[src/rtl/apb_uart_csr.sv]
// apb_uart_csr: APB control/status slave for the UART with wait states, FIFO strobes, baud ticks and interrupts
module apb_uart_csr #(
  parameter int DATA_WIDTH  = 16,
  parameter int ADDR_WIDTH  = 4,
  parameter int WAIT_STATES = 0,
  parameter int DIV_WIDTH   = 16,
  parameter int DIV_RESET   = 27,
  parameter int CNT_WIDTH   = 5
) (
  input  logic                  PCLK,
  input  logic                  PRESET,
  input  logic [ADDR_WIDTH-1:0] PADDR,
  input  logic                  PSELx,
  input  logic                  PENABLE,
  input  logic                  PWRITE,
  input  logic [DATA_WIDTH-1:0] PWDATA,
  output logic                  PREADY,
  output logic [DATA_WIDTH-1:0] PRDATA,
  output logic                  PSLVERR,
  output logic                  tx_wr_en,
  output logic [7:0]            tx_wdata,
  input  logic                  tx_full,
  input  logic [CNT_WIDTH-1:0]  tx_count,
  output logic                  rx_rd_en,
  input  logic [7:0]            rx_rdata,
  input  logic                  rx_empty,
  input  logic                  rx_full,
  input  logic [CNT_WIDTH-1:0]  rx_count,
  input  logic                  rx_ready,
  input  logic                  rx_error,
  input  logic                  tx_busy,
  output logic                  tx_en,
  output logic                  rx_en,
  output logic                  baud_en_16x,
  output logic                  baud_en,
  output logic                  irq
);
  localparam logic [ADDR_WIDTH-1:0] A_DATA = ADDR_WIDTH'(0);
  localparam logic [ADDR_WIDTH-1:0] A_CTRL = ADDR_WIDTH'(1);
  localparam logic [ADDR_WIDTH-1:0] A_STAT = ADDR_WIDTH'(2);
  localparam logic [ADDR_WIDTH-1:0] A_INT  = ADDR_WIDTH'(3);
  localparam logic [ADDR_WIDTH-1:0] A_DIV  = ADDR_WIDTH'(4);
  localparam logic [ADDR_WIDTH-1:0] A_THR  = ADDR_WIDTH'(5);
  logic [2:0]            r_wait_cnt;
  logic [4:0]            r_ctrl;
  logic [DIV_WIDTH-1:0]  r_div, r_div_cnt;
  logic [3:0]            r_os_cnt;
  logic [CNT_WIDTH-1:0]  r_rx_thr, r_tx_thr;
  logic                  r_err, r_ovr, r_irq;
  logic                  w_access, w_done, w_err, w_wr, w_rd, w_w1c, w_div_wr;
  logic                  w_rxthr, w_txthr, w_run;
  logic [DATA_WIDTH-1:0] w_rdata;

  assign w_access = PSELx && PENABLE;
  assign PREADY   = PRESET || !w_access || r_wait_cnt == 3'(WAIT_STATES);
  // reset in the completion cycle aborts the transfer, so nothing may fire
  assign w_done   = w_access && PREADY && !PRESET;
  assign w_err    = PADDR > A_THR || (PWRITE && PADDR == A_STAT) ||
                    (PADDR == A_DATA && (PWRITE ? tx_full : rx_empty)) ||
                    (PWRITE && PADDR == A_DIV && PWDATA[DIV_WIDTH-1:0] < DIV_WIDTH'(2));
  assign w_wr     = w_done && !w_err && PWRITE;
  assign w_rd     = w_done && !w_err && !PWRITE;
  assign w_w1c    = w_wr && PADDR == A_INT;
  assign w_div_wr = w_wr && PADDR == A_DIV;
  assign tx_wr_en = w_wr && PADDR == A_DATA;
  assign rx_rd_en = w_rd && PADDR == A_DATA;
  assign tx_wdata = PWDATA[7:0];
  assign PSLVERR  = w_done && w_err;
  assign PRDATA   = w_rd ? w_rdata : '0;
  assign w_rxthr  = r_rx_thr != '0 && rx_count >= r_rx_thr;
  assign w_txthr  = tx_count <= r_tx_thr;
  assign tx_en    = r_ctrl[0];
  assign rx_en    = r_ctrl[1];
  assign irq      = r_irq;

  always_comb begin
    w_rdata = '0;
    case (PADDR)
      A_DATA: w_rdata[7:0] = rx_rdata;
      A_CTRL: w_rdata[4:0] = r_ctrl;
      A_STAT: w_rdata[3:0] = {r_irq, tx_busy, rx_empty, tx_full};
      A_INT:  w_rdata[3:0] = {r_ovr, r_err, w_txthr, w_rxthr};
      A_DIV:  w_rdata[DIV_WIDTH-1:0] = r_div;
      A_THR: begin
        w_rdata[CNT_WIDTH-1:0] = r_rx_thr;
        w_rdata[CNT_WIDTH+7:8] = r_tx_thr;
      end
      default: ;
    endcase
  end

  always_ff @(posedge PCLK) begin
    if (PRESET || (PSELx && !PENABLE)) r_wait_cnt <= '0;
    else if (w_access && !PREADY) r_wait_cnt <= r_wait_cnt + 3'd1;
  end

  always_ff @(posedge PCLK) begin
    if (PRESET) begin
      r_ctrl   <= '0;
      r_div    <= DIV_WIDTH'(DIV_RESET);
      r_rx_thr <= '0;
      r_tx_thr <= '0;
      r_err    <= 1'b0;
      r_ovr    <= 1'b0;
      r_irq    <= 1'b0;
    end else begin
      if (w_wr && PADDR == A_CTRL) r_ctrl <= PWDATA[4:0];
      if (w_div_wr) r_div <= PWDATA[DIV_WIDTH-1:0];
      if (w_wr && PADDR == A_THR) begin
        r_rx_thr <= PWDATA[CNT_WIDTH-1:0];
        r_tx_thr <= PWDATA[CNT_WIDTH+7:8];
      end
      r_err <= rx_error || (r_err && !(w_w1c && PWDATA[2]));
      r_ovr <= (rx_ready && rx_full) || (r_ovr && !(w_w1c && PWDATA[3]));
      r_irq <= (w_rxthr && r_ctrl[2]) || (w_txthr && r_ctrl[3]) || ((r_err || r_ovr) && r_ctrl[4]);
    end
  end

  assign w_run       = r_ctrl[0] || r_ctrl[1];
  assign baud_en_16x = w_run && r_div_cnt == r_div - DIV_WIDTH'(1);
  assign baud_en     = baud_en_16x && r_os_cnt == 4'hF;

  always_ff @(posedge PCLK) begin
    if (PRESET || !w_run || w_div_wr) begin
      r_div_cnt <= '0;
      r_os_cnt  <= '0;
    end else if (baud_en_16x) begin
      r_div_cnt <= '0;
      r_os_cnt  <= r_os_cnt + 4'd1;
    end else r_div_cnt <= r_div_cnt + DIV_WIDTH'(1);
  end
endmodule

[config.mk]
export PLATFORM = ihp-sg13g2
export DESIGN_NAME = apb_uart_csr
export DESIGN_NICKNAME = d
export VERILOG_FILES = /design/src/rtl/apb_uart_csr.sv
export SDC_FILE = /design/constraint.sdc
export NUM_CORES = 1
export LEC_CHECK = 0
export BUFFER_PORTS_ARGS = -buffer_cell sg13g2_buf_2
export CAP_MARGIN = 20
export CELL_PAD_IN_SITES_DETAIL_PLACEMENT = 1
export CELL_PAD_IN_SITES_GLOBAL_PLACEMENT = 1
export CORE_ASPECT_RATIO = 0.5
export CORE_MARGIN = 25
export CORE_UTILIZATION = 48
export CTS_CLUSTER_DIAMETER = 150
export DETAILED_ROUTE_END_ITERATION = 6
export GPL_ROUTABILITY_DRIVEN = 0
export PLACE_DENSITY_LB_ADDON = 0.1
export SETUP_SLACK_MARGIN = 0.1
export SLEW_MARGIN = 20
export SYNTH_ARGS = -nofsm -noshare
export SYNTH_HDL_FRONTEND = slang
export SYNTH_SLANG_ARGS = --single-unit
export TNS_END_PERCENT = 5
[constraint.sdc]
create_clock -name PCLK -period 3.4 [get_ports PCLK]
set_input_delay 0.34 -clock PCLK [delete_from_list [all_inputs] [get_ports PCLK]]
set_output_delay 0.34 -clock PCLK [all_outputs]
set_load 0.02 [all_outputs]
[ihp-sg13g2_excerpts/config.mk]
# Some lines of ihp-sg13g2/config.mk
# A value set with ?= is a default, which the design's own settings replace.
export DONT_USE_CELLS += \
sg13g2_lgcp_1 \
sg13g2_sighold \
sg13g2_slgcp_1 \
sg13g2_dfrbp_2
export MIN_ROUTING_LAYER    ?= Metal2
export MAX_ROUTING_LAYER    ?= Metal5
[ihp-sg13g2_excerpts/tech.lef]
# Some lines of ihp-sg13g2/lef/sg13g2_tech.lef
LAYER Metal1
  TYPE ROUTING ;
  DIRECTION HORIZONTAL ;
  PITCH 0.42 ;
  WIDTH 0.16 ;
END Metal1
LAYER Metal2
  TYPE ROUTING ;
  DIRECTION VERTICAL ;
  PITCH 0.48 ;
  WIDTH 0.20 ;
END Metal2
LAYER Metal3
  TYPE ROUTING ;
  DIRECTION HORIZONTAL ;
  PITCH 0.42 ;
  WIDTH 0.20 ;
END Metal3
LAYER Metal4
  TYPE ROUTING ;
  DIRECTION VERTICAL ;
  PITCH 0.48 ;
  WIDTH 0.20 ;
END Metal4
LAYER Metal5
  TYPE ROUTING ;
  DIRECTION HORIZONTAL ;
  PITCH 0.42 ;
  WIDTH 0.20 ;
END Metal5
# Some lines of ihp-sg13g2/lef/sg13g2_stdcell.lef
SITE CoreSite
  CLASS CORE ;
  SIZE 0.48 BY 3.78 ;
END CoreSite
[ihp-sg13g2_excerpts/setRC.tcl]
# Some lines of ihp-sg13g2/setRC.tcl
# kohm/um and pF/um, for estimates until the routed wires are extracted.
set_layer_rc -layer Metal2 -resistance 2.53519E-03 -capacitance 1.69121E-04
set_layer_rc -layer Metal3 -resistance 1.54329E-03 -capacitance 1.82832E-04
set_layer_rc -layer Metal4 -resistance 6.31424E-04 -capacitance 1.66454E-04
set_layer_rc -layer Metal5 -resistance 6.84051E-04 -capacitance 8.57431E-05
set_wire_rc -signal -resistance 2.07259E-03 -capacitance 1.73072E-04
set_wire_rc -clock -resistance 2.48603E-03 -capacitance 1.44812E-04
[ihp-sg13g2_excerpts/cells.lib]
/* An excerpt, not the whole library; the values are those that the flow read. Cells: for some kinds
   of gate, the type with the most total area after synthesis of run 1. It also covers part of the
   worst setup path after synthesis of run 1. Some of that path's arcs have their delay table, with
   only the index points near the path's slews and loads. Of an arc's conditions, only those that
   set its delay on the path are kept. Further tables are examples, with their first few index
   points only. Everything else is left out. */
/* ihp-sg13g2/lib/sg13g2_stdcell_typ_1p20V_25C.lib */
library (sg13g2_stdcell_typ_1p20V_25C) {
  delay_model : table_lookup;
  capacitive_load_unit (1,pf);
  leakage_power_unit : "1pW";
  time_unit : "1ns";
  voltage_unit : "1V";
  nom_temperature : 25;
  nom_voltage : 1.2;
  operating_conditions (sg13g2_stdcell_typ_1p20V_25C) {
    process : 1;
    temperature : 25;
    voltage : 1.2;
  }
  lu_table_template (TIMING_DELAY_7x7ds1) {
    variable_1 : input_net_transition;
    variable_2 : total_output_net_capacitance;
  }
  power_lut_template (passive_POWER_7x1ds1) {
    variable_1 : input_transition_time;
  }
  cell (sg13g2_a21oi_1) {
    area : 9.072;
    cell_leakage_power : 114.477;
    pin (Y) {
      direction : "output";
      function : "!((A1*A2)+B1)";
    }
    pin (A1) {
      direction : "input";
      capacitance : 0.00301392;
    }
    pin (A2) {
      direction : "input";
      capacitance : 0.00304949;
    }
    pin (B1) {
      direction : "input";
      capacitance : 0.00287829;
    }
  }
  cell (sg13g2_buf_1) {
    area : 7.2576;
    pin (X) {
      direction : "output";
      function : "A";
      timing () {
        related_pin : "A";
        timing_sense : positive_unate;
        timing_type : combinational;
        cell_fall (TIMING_DELAY_7x7ds1) {
          index_1 ("0.0186, 0.0966");
          index_2 ("0.001, 0.0234, 0.039");
          values ( \
            "0.0526983, 0.107891, 0.142774", \
            "0.0854813, 0.142136, 0.177085" \
          );
        }
      }
    }
    pin (A) {
      direction : "input";
      capacitance : 0.00226339;
    }
  }
  cell (sg13g2_dfrbpq_1) {
    area : 48.9888;
    cell_leakage_power : 510.516;
    pin (Q) {
      direction : "output";
      function : "IQ";
      timing () {
        related_pin : "CLK";
        timing_sense : non_unate;
        timing_type : rising_edge;
        cell_fall (TIMING_DELAY_7x7ds1) {
          index_1 ("0.0186, 0.0966");
          index_2 ("0.001, 0.0234");
          values ( \
            "0.154285, 0.209118", \
            "0.191894, 0.246853" \
          );
        }
      }
    }
    pin (CLK) {
      direction : "input";
      capacitance : 0.00276968;
      internal_power () {
        rise_power (passive_POWER_7x1ds1) {
          index_1 ("0.0186, 0.0966");
          values ( \
            "0.0110468, 0.0106605" \
          );
        }
      }
    }
    pin (D) {
      direction : "input";
      capacitance : 0.00141962;
    }
    pin (RESET_B) {
      direction : "input";
      capacitance : 0.00508666;
    }
    ff (IQ,IQN) {
      clear : "RESET_B'";
      clocked_on : "CLK";
      next_state : "D";
    }
  }
  cell (sg13g2_mux2_1) {
    area : 18.144;
    cell_leakage_power : 246.339;
    pin (X) {
      direction : "output";
      function : "(!S*A0)+(S*A1)";
      timing () {
        related_pin : "S";
        timing_sense : negative_unate;
        timing_type : combinational;
        when : "(A0 * !A1)";
        cell_fall (TIMING_DELAY_7x7ds1) {
          index_1 ("0.0966, 0.174, 0.3294");
          index_2 ("0.001, 0.0234");
          values ( \
            "0.171992, 0.237997", \
            "0.193266, 0.259153", \
            "0.223782, 0.289763" \
          );
        }
      }
    }
    pin (A0) {
      direction : "input";
      capacitance : 0.00278055;
    }
    pin (A1) {
      direction : "input";
      capacitance : 0.00288461;
    }
    pin (S) {
      direction : "input";
      capacitance : 0.00505031;
    }
  }
  cell (sg13g2_nand2_2) {
    area : 10.8864;
    pin (Y) {
      direction : "output";
      function : "!(A*B)";
      timing () {
        related_pin : "A";
        timing_sense : negative_unate;
        timing_type : combinational;
        cell_fall (TIMING_DELAY_7x7ds1) {
          index_1 ("0.0186, 0.0966, 0.174, 0.3294");
          index_2 ("0.001, 0.0468");
          values ( \
            "0.027759, 0.128487", \
            "0.0486642, 0.169885", \
            "0.0604594, 0.205843", \
            "0.0763355, 0.262417" \
          );
        }
      }
    }
    pin (A) {
      direction : "input";
      capacitance : 0.00559162;
    }
    pin (B) {
      direction : "input";
      capacitance : 0.00571313;
    }
  }
  cell (sg13g2_nor2_1) {
    area : 7.2576;
    cell_leakage_power : 82.9235;
    pin (Y) {
      direction : "output";
      function : "!(A+B)";
    }
    pin (A) {
      direction : "input";
      capacitance : 0.00304068;
    }
    pin (B) {
      direction : "input";
      capacitance : 0.00291906;
    }
  }
  cell (sg13g2_nor4_1) {
    area : 10.8864;
    pin (Y) {
      direction : "output";
      function : "!(A+B+C+D)";
      timing () {
        related_pin : "D";
        timing_sense : negative_unate;
        timing_type : combinational;
        cell_rise (TIMING_DELAY_7x7ds1) {
          index_1 ("0.0186, 0.0966");
          index_2 ("0.001, 0.0234");
          values ( \
            "0.0712824, 0.340684", \
            "0.0957404, 0.36616" \
          );
        }
      }
    }
    pin (A) {
      direction : "input";
      capacitance : 0.00298675;
    }
    pin (B) {
      direction : "input";
      capacitance : 0.003003;
    }
    pin (C) {
      direction : "input";
      capacitance : 0.00297233;
    }
    pin (D) {
      direction : "input";
      capacitance : 0.00283259;
    }
  }
  cell (sg13g2_or3_1) {
    area : 12.7008;
    pin (X) {
      direction : "output";
      function : "(A+B+C)";
      timing () {
        related_pin : "A";
        timing_sense : positive_unate;
        timing_type : combinational;
        cell_fall (TIMING_DELAY_7x7ds1) {
          index_1 ("0.0186, 0.0966");
          index_2 ("0.001, 0.0234");
          values ( \
            "0.132965, 0.207909", \
            "0.159973, 0.235072" \
          );
        }
      }
    }
    pin (A) {
      direction : "input";
      capacitance : 0.00259423;
    }
    pin (B) {
      direction : "input";
      capacitance : 0.00252763;
    }
    pin (C) {
      direction : "input";
      capacitance : 0.00240308;
    }
  }
}
; Cells and area after synthesis of run 1, for the excerpt's cell types
[synth_cells_by_type]
columns = lib_cell, count, total_area_um2
row1 = dfrbpq_1, 57, 2792.4
row2 = mux2_1, 31, 562.5
row3 = nor2_1, 39, 283.0
row4 = a21oi_1, 31, 281.2
row5 = buf_1, 24, 174.2
row6 = nor4_1, 15, 163.3
row7 = or3_1, 7, 88.9
row8 = nand2_2, 1, 10.9
row9 = types not in the excerpt (29), 271, 2799.2
row10 = all cells, 476, 7155.6

; Worst setup path after synthesis of run 1, arc by arc
; Ideal clock, no wire load.
[synth_launch]
path_kind = register -> output
launch_clock_arrival_ns = 0.0000
[synth_arcs]
columns = lib_cell, pins, edge_in_out, input_slew_ns, fanout, load_pF, cell_delay_ns, t_out_ns
row1 = dfrbpq_1, CLK to Q, rise to fall, 0.0000, 1, 0.0084, 0.1635, 0.1635
row2 = buf_8, A to X, fall to fall, 0.0358, 7, 0.0215, 0.0785, 0.2419
row3 = nor4_2, A to Y, fall to rise, 0.0242, 3, 0.0113, 0.1750, 0.4169
row4 = nand2_2, A to Y, rise to fall, 0.1589, 5, 0.0184, 0.1118, 0.5287
row5 = nor4_1, D to Y, fall to rise, 0.0878, 1, 0.0051, 0.1424, 0.6711
row6 = mux2_1, S to X, rise to fall, 0.1530, 1, 0.0026, 0.1922, 0.8632
row7 = or3_1, A to X, fall to fall, 0.0349, 2, 0.0055, 0.1537, 1.0170
row8 = buf_1, A to X, fall to fall, 0.0421, 10, 0.0291, 0.1310, 1.1480
row9 = nor3_1, A to Y, fall to rise, 0.0970, 1, 0.0200, 0.2726, 1.4206
[synth_capture]
arrival_ns = 1.4206
required_time_ns = 3.0600
setup_slack_ns = 1.6394

==> metrics.md, run 1 <==
| Metric | Value |
|---|---|
| Status | finished with violations |
| Violated checks | fanout limit |
| Power Total | 1.961 mW |
| Sw Ratio | 0.1620 |
| CP Launch Type | flip-flop |
| Full die area | 30360 um2 |
| WP data required | 3.06 ns |
| Worst R2R Path Depth | 7 |
| Slew @ Worst Pin | 0.4962 ns |
| Initial DRT Pass Iterations | 4 |
| Max-fanout violation count | 1 |
| FF-to-FF End | r_rx_thr[4]$_SDFFE_PP0P_ |
| CTS root buf | buf_8 |
| Crit-path slowest cell | nor4_2 |
| Final setup vio count | 0 |
| # port buffers | 81 |
| Dominant cell type by area after synthesis | dfrbpq_1 |
| Setup TNS | 0 ns |
| Post-route ant nets | 0 |
| Setup repair bufs after CTS | 0 |
| Die extent in x | 222.7 um |
| Reg-to-reg critical path startpoint | r_wait_cnt[2]$_SDFFE_PP0P_ |
| Commonest non-fill, non-tap cell in the layout | buf_2 |
| Wire length per cell | 27.87 um |
| Iter 0 DRT Violations | 271 |
| Setup Skew | 0.008875 ns |
| CTS resizes | 0 |
| Number of global-route vias before repair | 3833 |
| CTS Hold Buffers Added | 0 |
| CP Buf/Inv Count | 2 |
| P per Cell Area | 221.6 nW/um2 |
| Peak VDD IR | 0.004133 V |
| Starting Density | 0.5008 |
| CP Capture Type | output pin |
| CTS Buffer Depth | 2 |
| Max_cap viols | 0 |
| Mapped Cells | 476 |
| Clock share of power | 0.498 |
| Share of cells above drive strength 1 | 0.1839 |
| Die H | 136.3 um |
| Residual DRC | 0 |
| Final Routed Wirelength | 17280 um |
| Worst Hold Class | input port to flip-flop |
| Part of the power in combinational logic | 0.041 |
| Reg clk slew, reported paths | 0.03 ns |
| Diode count | 0 |
| Slew Limit Fails | 0 |
| Post-layout min period | 2.288 ns |
| Ranking of synthesized cells by area | dfrbpq_1 39%, mux2_1 7.9%, nor2_1 4.0%, a21oi_1 3.9%, nor2b_1 3.7% |
| GR Overflow Total | 0 |
| Sequential area share after synthesis | 0.3902 |
| Unrepaired setup endpoints after global routing | false |
| Commonest non-fill, non-tap cells in the layout | 81 x buf_2, 57 x dfrbpq_1, 57 x tiehi |
| Synth top area share | 0.3902 |
| Crit path kind | flip-flop to output pin |
| Vias | 3586 |
| CTS tree | built |
| Top Ports | 82 |
| Layout area overhead | 23.71% |
| # H-tree levels | 4 |
| WL Metal2 | 9501 um |
| Post-synth top flop | dfrbpq_1 |
| Nets@finish | 664 |
| Net switching power | 317.8 uW |
| WHS Endpoint | r_err$_SDFF_PP0_ |
| Hold Fails Final Rpt | 0 |
| Crit path max fanout | 7 |
| Synthesized area | 7156 um2 |
| Post-synthesis register bit count | 57 |
| Vias per inst | 5.784 |
| Critical path's top delay family | simple AND/OR/NAND/NOR gates |
| P_leak | 328.0 nW |
| Max-slew headroom | 0.8021 |
| Period Utilization, post-route | 0.6729 |
| Dpl hpwl | 13900 um |
| Internal | 1.643 mW |
| Sequential share of power | 0.461 |
| Max Freq | 0.4371 GHz |
| Fill count | 972 |
| Final core occ | 0.6195 |
| Core area | 14290 um2 |
| WL Metal4 | 384 um |
| CTS sink cnt | 57 |
| FP Rows | 22 |
| WL Metal3 | 7365 um |
| Crit-path cells | nor4_2, nand2_2, nor4_1, mux2_1, or3_1, buf_1, nor3_1, buf_2 |
| GRT Util Overall | 0.07956 |
| Tap cell count | 0 |
| Synth Warn # | 1 |
| Syn avg cell area | 15.03 um2 |
| Flop-to-flop setup slack | 1.40 ns |
| Worst path max stage delay | 0.26 ns |
| Hold path depth | 3 |
| First-pass GRT wire length | 26750 um |
| Post-synth cell types | 37 |
| Largest net degree at the start of global routing | 17 |
| Cts bufs inserted | 17 |
| Initial antenna violation count | 0 |
| Clock insertion delay at the later pin of the skew report | 0.30 ns |
| Worst path arrival time | 1.95 ns |
| Worst hold path startpoint | rx_error |
-- sequential cells by signal (all words and copies together), names as in the netlist --
register / cells
r_ovr: 1
r_err: 1
r_ctrl: 5
r_os_cnt: 4
r_div_cnt: 16
r_wait_cnt: 3
r_rx_thr: 5
irq: 1
r_tx_thr: 5
r_div: 16
-- area by class of cell --
class,instances,area [um2],share of cell area
Multi-Input combinational cell,356,3837,0.4335
Sequential cell,57,2792,0.3154
Timing Repair Buffer,103,894.5,0.1010
Clock buffer,17,749.3,0.08465
Tie cell,57,413.7,0.04673
Inverter,23,127.0,0.01435
Clock inverter,7,38.10,0.004304
-- synthesized netlist by cell type (9+ instances only) --
cell type,number
nor2_1,39
nor4_1,15
nand2_1,26
dfrbpq_1,57
xor2_1,10
o21ai_1,14
a22oi_1,11
xnor2_1,18
nor2_2,11
nand2b_1,27
nor3_1,15
inv_1,22
buf_1,24
mux2_1,31
buf_2,9
nand4_1,9
or2_1,9
a21oi_1,31
nor2b_1,29
nand3_1,17
and2_1,12
-- worst register-to-register path, stage delays in order, from the launching register on --
cell and delay (ns):
dfrbpq_1 0.19, nor3_1 0.18, nand2_1 0.23, nor4_2 0.36, nand3_1 0.42, buf_1 0.23, mux2_1 0.17, nor2b_1 0.10
-- kinds of logic (layout without fill, tap and decap cells) --
kind of cell | count (synthesis) | count (layout) | synth area share
other cells | 1 | 57 | 0.001014
compound gates | 65 | 65 | 0.09173
buf+inv | 62 | 150 | 0.07252
simple gates | 230 | 230 | 0.2984
flops | 57 | 57 | 0.3902
xor+xnor | 28 | 28 | 0.05680
mux | 33 | 33 | 0.08925
-- power groups by stage --
stage	sequential (mW)	clock (mW)	combinational [mW]
floorplan	0.912	0	0.0409
global placement	0.912	0	0.0766
detailed placement	0.912	0	0.0782
CTS	0.904	0.991	0.0788
global route	0.904	1.02	0.0881
finish	0.905	0.977	0.0796
-- routing by layer --
layer   share of wire  GRT usage  up-vias
Metal4          0.022  0.0009021        3
Metal5         0.0017          0        -
Metal2           0.55     0.2036     1616
Metal3           0.43     0.1237       69
Metal1              -          -     1898
-- per-stage QoR --
stage | cell area [um2] | worst slack (ns) | instances | hold slack [ns]
2_1_floorplan | 7562 | 1.639 | 532 | 0.2850
3_3_place_gp | 8065 | 1.255 | 596 | 0.3069
3_5_place_dp | 8065 | 1.140 | 596 | 0.3060
4_1_cts | 8852 | 1.066 | 620 | 0.2062
5_1_grt | 8852 | 0.9139 | 620 | 0.2078
6_report | 8852 | 1.112 | 620 | 0.2209
-- worst max-delay path by stage --
stage | startpoint | to | slack [ns] | cells after the start
floorplan | r_div[0]$_SDFFE_PP1P_ | baud_en | 1.64 | 8
global placement | PADDR[0] | r_rx_thr[2]$_SDFFE_PP0P_ | 1.26 | 10
detailed placement | PADDR[0] | r_rx_thr[4]$_SDFFE_PP0P_ | 1.14 | 10
CTS | r_div[0]$_SDFFE_PP1P_ | baud_en | 1.07 | 8
global route | r_div[0]$_SDFFE_PP1P_ | baud_en | 0.91 | 8
finish | r_div[0]$_SDFFE_PP1P_ | baud_en | 1.11 | 8
(Power assumes the default switching activity.)
==> run 2: changes to the inputs <==
--- a/config.mk
+++ b/config.mk
@@ -5,13 +5,14 @@
 export SDC_FILE = /design/constraint.sdc
 export NUM_CORES = 1
 export LEC_CHECK = 0
+export ABC_AREA = 1
 export BUFFER_PORTS_ARGS = -buffer_cell sg13g2_buf_2
 export CAP_MARGIN = 20
 export CELL_PAD_IN_SITES_DETAIL_PLACEMENT = 1
 export CELL_PAD_IN_SITES_GLOBAL_PLACEMENT = 1
 export CORE_ASPECT_RATIO = 0.5
 export CORE_MARGIN = 25
-export CORE_UTILIZATION = 48
+export CORE_UTILIZATION = 43
 export CTS_CLUSTER_DIAMETER = 150
 export DETAILED_ROUTE_END_ITERATION = 6
 export GPL_ROUTABILITY_DRIVEN = 0
==> constraint.sdc (replaced) <==
create_clock -name PCLK -period 2.3 [get_ports PCLK]
set_input_delay 0.23 -clock PCLK [delete_from_list [all_inputs] [get_ports PCLK]]
set_output_delay 0.23 -clock PCLK [all_outputs]
set_load 0.02 [all_outputs]
==> run 2 against run 1 <==
  * The flow still finishes with violations (fanout limit)
  * Power up 47%
  * Area after synthesis decreased by 6.1%
  * Combinational power up 31%
  * Cell count increased by 8.5%
  * Largest power group unchanged
==> metrics.md, run 2 <==
| Metric | Value |
|---|---|
| Mapped Cells | 493 |
| Slew @ Worst Pin | 0.4098 ns |
| Die extent in x | 226.8 um |
| Diode count | 0 |
| Clock insertion delay at the later pin of the skew report | 0.29 ns |
| CTS Hold Buffers Added | 0 |
| Top Registers | r_div x16, r_div_cnt x16 |
| Post-synthesis register bit count | 57 |
| Dominant cell by count in the synthesized netlist | nand2_1 |
| Metal4 Resource Use GR | 0 |
| Grt Metal3 use | 0.1173 |
| Part of the power in combinational logic | 0.036 |
| FF-to-FF End | r_div_cnt[2]$_SDFF_PP0_ |
| Reg clk slew, reported paths | 0.03 ns |
| Commonest non-fill, non-tap cells in the layout | 84 x buf_2, 76 x nand2_1, 69 x inv_1 |
| P per Cell Area | 327.4 nW/um2 |
| Unrepaired setup endpoints after global routing | true |
| Most frequent cells after synthesis | 82 x nand2_1, 65 x inv_1, 57 x dfrbpq_1 |
| Share of cells above drive strength 1 | 0.2288 |
| Slew Limit Fails | 0 |
| Nets@finish | 717 |
| # port buffers | 81 |
| Iter 0 DRT Violations | 172 |
| Internal | 2.423 mW |
| Worst hold path startpoint | rx_error |
| Syn avg cell area | 13.63 um2 |
| Worst R2R Path Depth | 18 |
| Gr busiest metal | Metal2 |
| CTS Buffer Depth | 2 |
| Max Freq | 0.4530 GHz |
| Core area | 15320 um2 |
| Starting Density | 0.4388 |
| Period Utilization, post-route | 0.9599 |
| Max-slew headroom | 0.8366 |
| Power Total | 2.885 mW |
| Violated checks | fanout limit |
| CP Capture Type | output pin |
| Synth top area share | 0.4155 |
| CTS tree | built |
| Vias | 3686 |
| Top Ports | 82 |
| Dpl hpwl | 13800 um |
| Fin cells | 673 |
| WL Metal4 | 338 um |
| Sequential area share after synthesis | 0.4155 |
| Worst hold margin | 0.1210 ns |
| Net switching power | 461.3 uW |
| Post-synth top flop | dfrbpq_1 |
| Worst path arrival time | 1.98 ns |
| Cts bufs inserted | 17 |
| Crit path kind | flip-flop to output pin |
| Peak VDD IR | 0.007954 V |
| FP Rows | 23 |
| Post-layout min period | 2.208 ns |
| CTS sink cnt | 57 |
| Inst Count DP | 629 |
| Flop-to-flop setup slack | 0.24 ns |
| Die H | 138.4 um |
| CP Launch Type | flip-flop |
| GR Overflow Total | 0 |
| Clock share of power | 0.500 |
| Number of global-route vias before repair | 3964 |
| Largest net degree at the start of global routing | 17 |
| P_leak | 384.8 nW |
| Wire length per cell | 25.64 um |
| Initial antenna violation count | 0 |
| Global-route Metal2 utilization | 0.1858 |
| Synthesized area | 6721 um2 |
| Synth Warn # | 1 |
| Sw Ratio | 0.1599 |
| Max-fanout violation count | 1 |
| Residual DRC | 0 |
| Ranking of synthesized cells by area | dfrbpq_1 42%, nand2_1 8.9%, o21ai_1 6.9%, a21oi_1 5.8%, inv_1 5.3% |
| Layout area overhead | 31.10% |
| Dominant cell type by area after synthesis | dfrbpq_1 |
| Crit path max fanout | 3 |
| Status | finished with violations |
| GRT Util Overall | 0.07395 |
| Sequential share of power | 0.464 |
| Tap cell count | 0 |
| Final setup vio count | 0 |
| Setup TNS | 0 ns |
| WP data required | 2.07 ns |
| Final Routed Wirelength | 17260 um |
| Max_cap viols | 0 |
| WL Metal3 | 7284 um |
| Hold path depth | 3 |
| Setup Skew | 0.004976 ns |
| Reg-to-reg critical path startpoint | r_div[1]$_SDFFE_PP1P_ |
| Commonest non-fill, non-tap cell in the layout | buf_2 |
| Hold Fails Final Rpt | 0 |
| # H-tree levels | 4 |
| Full die area | 31390 um2 |
| Worst Hold Class | input port to flip-flop |
| WHS Endpoint | r_err$_SDFF_PP0_ |
| Initial DRT Pass Iterations | 4 |
| WL Metal2 | 9635 um |
| Vias per inst | 5.477 |
| First-pass GRT wire length | 26300 um |
| Post-route ant nets | 0 |
| CTS root buf | buf_8 |
| Post-synth cell types | 32 |
==> run 2: cell types whose count changed in the layout (fill, tap and decap cells not counted), moves of 12 or more <==
cell / change
and2_1: -12
nor2b_1: -17
nor3_2: +13
nand2b_1: -24
o21ai_1: +37
inv_1: +40
a21oi_1: +12
nand2_1: +50
mux2_1: -31
nor2_1: -21
buf_1: +12
==> run 2: how the worst max path moves through the flow <==
stage / startpoint / cells past startpoint / endpoint / slack (ns)
after floorplan: r_div[1]$_SDFFE_PP1P_ / 10 / baud_en / 0.45
after global placement: PADDR[3] / 14 / PRDATA[5] / 0.10
after detailed placement: r_div[1]$_SDFFE_PP1P_ / 15 / r_div_cnt[2]$_SDFF_PP0_ / 0.08
after CTS: r_div[1]$_SDFFE_PP1P_ / 14 / baud_en_16x / 0.07
after global routing: r_div[1]$_SDFFE_PP1P_ / 15 / baud_en_16x / -0.06
final: r_div[1]$_SDFFE_PP1P_ / 15 / baud_en_16x / 0.09
==> run 2: worst max-delay path, cell delays in order, from the launching register on <==
cell,delay (ns)
dfrbpq_2,0.18
nor2_2,0.07
nand4_1,0.09
buf_2,0.11
nor3_2,0.10
nand3_1,0.17
buf_1,0.11
nand2_2,0.04
xnor2_1,0.10
nor2b_2,0.13
nand3_1,0.10
nor2b_1,0.08
nand4_1,0.13
buf_1,0.11
nor2_2,0.07
buf_8,0.09
==> run 2: layout make-up <==
type	count	area, um2
multi-input combinational	344	3337
clock inverter	7	38.10
tie	57	413.7
fill	1114	6505
clock buffer	17	749.3
timing repair buffer	121	1061
sequential	57	2801
inverter	70	410.1
==> run 2: kinds of logic after synthesis <==
group,share of synthesized area
AND/OR/NAND/NOR,0.2651
flip-flops,0.4155
AO/OA/AOI/OAI,0.1606
XOR/XNOR,0.06264
other,0.001080
buffers and inverters,0.09504
==> run 2: routing by layer <==
metal,vias to the layer above,share of wire
Metal3,51,0.42
Metal2,1660,0.56
Metal1,1975,-
Metal5,-,0
Metal4,0,0.020
==> run 2: repair_timing <==
action,4_1_cts,5_1_grt
setup endpoints to repair,10,24
pin swaps,11,9
setup buffers,10,10
endpoints found under the hold margin,0,0
resized for setup,10,17
==> run 2: per-stage QoR <==
stage               cell area (um2)  setup slack, ns  utilization
CTS                            8667          0.06521       0.5659
floorplan                      7127           0.4455            -
finish                         8811          0.09234       0.5753
detailed placement             7775          0.08387       0.5076
global route                   8811         -0.05985       0.5753
global placement               7775           0.1046       0.5076
==> run 2: power by group through the flow <==
stage                     sequential (mW)  combinational, mW  clock, mW
after floorplan                      1.35             0.0495          0
after global placement               1.35              0.101          0
after detailed placement             1.35              0.102          0
after CTS                            1.34              0.102       1.46
after global routing                 1.34              0.116       1.52
final                                1.34              0.104       1.44
==> run 3: changes to the inputs <==
--- a/config.mk
+++ b/config.mk
@@ -6,7 +6,7 @@
 export NUM_CORES = 1
 export LEC_CHECK = 0
 export ABC_AREA = 1
-export BUFFER_PORTS_ARGS = -buffer_cell sg13g2_buf_2
+export BUFFER_PORTS_ARGS = -buffer_cell sg13g2_buf_4
 export CAP_MARGIN = 20
 export CELL_PAD_IN_SITES_DETAIL_PLACEMENT = 1
 export CELL_PAD_IN_SITES_GLOBAL_PLACEMENT = 1
==> run 3 against run 2 <==
  * Sequential share of layout area decreased by 1.5 points
  * Critical path type unchanged
  * The run still ends with fanout limit unresolved
  * Sequential power about the same
  * Highest routed layer unchanged
  * Routed wire length increased by 0.37%
  * Power increased by 1.2%
  * Clock power about the same
  * Sequential cell count unchanged
  * Combinational power increased by 21%
  * Clock skew increased by 0.0032 ns
  * Largest cell class unchanged
==> metrics.md, run 3 (synthesis gave the netlist of run 2 again) <==
| Metric | Value |
|---|---|
| Crit-path cells | nor2_2, nand4_1, buf_2, nor3_2, nand4_1, buf_4, buf_8, nor2_2, nand2_2, nand2_2, xnor2_1, nor2b_1, nand4_1, nor2_1, buf_4 |
| Largest net degree at the start of global routing | 17 |
| Flop-to-flop setup slack | 0.24 ns |
| First-pass GRT wire length | 26680 um |
| P per Cell Area | 316.1 nW/um2 |
| Max_cap viols | 0 |
| Worst path max stage delay | 0.20 ns |
| Worst path arrival time | 2.03 ns |
| Sw Ratio | 0.1625 |
| Die extent in x | 226.8 um |
| Share of cells above drive strength 1 | 0.2231 |
| FF-to-FF End | r_div_cnt[15]$_SDFF_PP0_ |
| Core area | 15320 um2 |
| Part of the power in combinational logic | 0.043 |
| Layout area overhead | 37.42% |
| Worst hold path startpoint | PRESET |
| Worst Hold Class | input port to flip-flop |
| Slew Limit Fails | 0 |
| Initial DRT Pass Iterations | 4 |
| Starting Density | 0.4388 |
| Violated checks | fanout limit |
| Post-route ant nets | 0 |
| # H-tree levels | 4 |
| Net switching power | 474.3 uW |
| Dpl hpwl | 13850 um |
| Internal | 2.444 mW |
| Critical path's top delay family | simple AND/OR/NAND/NOR gates |
| WP data required | 2.07 ns |
| Nets@finish | 712 |
| Reg clk slew, reported paths | 0.03 ns |
| Crit path top cell by count | nand4_1 |
| Worst setup margin | 0.04299 ns |
| CP Buf/Inv Count | 4 |
| Top Ports | 82 |
| Power Total | 2.919 mW |
| Status | finished with violations |
| WHS Endpoint | r_err$_SDFF_PP0_ |
| Unrepaired setup endpoints after global routing | true |
| Peak VDD IR | 0.005308 V |
| FP Rows | 23 |
| Iter 0 DRT Violations | 214 |
| Max-fanout violation count | 1 |
| Period Utilization, post-route | 0.9813 |
| CTS Hold Buffers Added | 0 |
| Vias per inst | 5.445 |
| CTS sink cnt | 57 |
| Worst R2R Path Depth | 17 |
| Setup Skew | 0.008214 ns |
| Worst slack at placement | -0.002005 ns |
| Hold Fails Final Rpt | 0 |
| Initial antenna violation count | 0 |
| Hold path depth | 2 |
| Tap cell count | 0 |
| Slew @ Worst Pin | 0.4752 ns |
| Final setup vio count | 0 |
| Commonest non-fill, non-tap cells in the layout | 82 x buf_4, 75 x nand2_1, 69 x inv_1 |
| Wire length per cell | 25.93 um |
| Final Routed Wirelength | 17320 um |
| Crit path kind | flip-flop to output pin |
| GR Overflow Total | 0 |
| # port buffers | 81 |
| Critical path depth | 15 |
| Vias | 3637 |
| Clock insertion delay at the later pin of the skew report | 0.30 ns |
| Post-layout min period | 2.257 ns |
| Max-slew headroom | 0.8105 |
| Max Freq | 0.4431 GHz |
| Crit-path slowest cell | dfrbpq_2 |
| Clock share of power | 0.499 |
| CTS root buf | buf_8 |
| Residual DRC | 0 |
| Sequential share of power | 0.458 |
| P_leak | 372.2 nW |
| Die H | 138.4 um |
| GRT Util Overall | 0.07524 |
| CP Launch Type | flip-flop |
| Number of global-route vias before repair | 3981 |
| Reg-to-reg critical path startpoint | r_div_cnt[0]$_SDFF_PP0_ |
| CP Capture Type | output pin |
| Crit path max fanout | 5 |
| Commonest non-fill, non-tap cell in the layout | buf_4 |
| Full die area | 31390 um2 |
| Cts bufs inserted | 17 |
| CTS tree | built |
| CTS Buffer Depth | 2 |
| Top Registers | r_div x16, r_div_cnt x16 |
| Diode count | 0 |
[run 3: final cells by class]
cell class / instances / area (um2)
fill: 1072 / 6080
timing repair buffer: 116 / 1499
clock inverter: 7 / 38.10
clock buffer: 17 / 749.3
inverter: 70 / 410.1
multi-input combinational: 344 / 3329
sequential: 57 / 2796
tie: 57 / 413.7
[run 3: metal layers]
layer | wire length, um | up-vias | part of all wire | track usage
Metal5 | 0 | - | 0 | 0
Metal3 | 7501 | 41 | 0.43 | 0.1203
Metal4 | 220 | 0 | 0.013 | 0
Metal2 | 9599 | 1634 | 0.55 | 0.1878
Metal1 | - | 1962 | - | -
[run 3: through the flow]
stage	hold slack (ns)	area [um2]	instances	setup TNS (ns)	utilization
3_5_place_dp	0.3023	8221	629	-0.002005	0.5368
6_report	0.09094	9235	668	0	0.6030
3_3_place_gp	0.2903	8221	629	0	0.5368
2_1_floorplan	0.2644	7127	549	0	-
5_1_grt	0.08841	9235	668	-0.3448	0.6030
4_1_cts	0.07792	9072	659	0	0.5923
[run 3: worst max-delay path by stage]
stage                                      from          end  slack [ns]
final                     r_div[0]$_SDFFE_PP1P_  baud_en_16x        0.04
after floorplan           r_div[1]$_SDFFE_PP1P_      baud_en        0.45
after detailed placement               PADDR[0]    PRDATA[7]      -0.002
after global placement                 PADDR[0]    PRDATA[6]        0.03
after CTS                 r_div[1]$_SDFFE_PP1P_      baud_en        0.02
after global routing      r_div[0]$_SDFFE_PP1P_  baud_en_16x       -0.18
[run 3: power by group through the flow]
stage	logic (mW)	registers (mW)	clock network, mW
after global routing	0.139	1.34	1.52
after floorplan	0.0495	1.35	0
after global placement	0.121	1.35	0
after CTS	0.124	1.34	1.47
after detailed placement	0.122	1.35	0
final	0.126	1.34	1.46
[run 3: repair_timing]
action                                  in CTS  in global routing
gates resized for setup                      1                 21
pin swaps                                    4                 16
setup buffers                                6                  9
endpoints found under the setup margin      16                 19
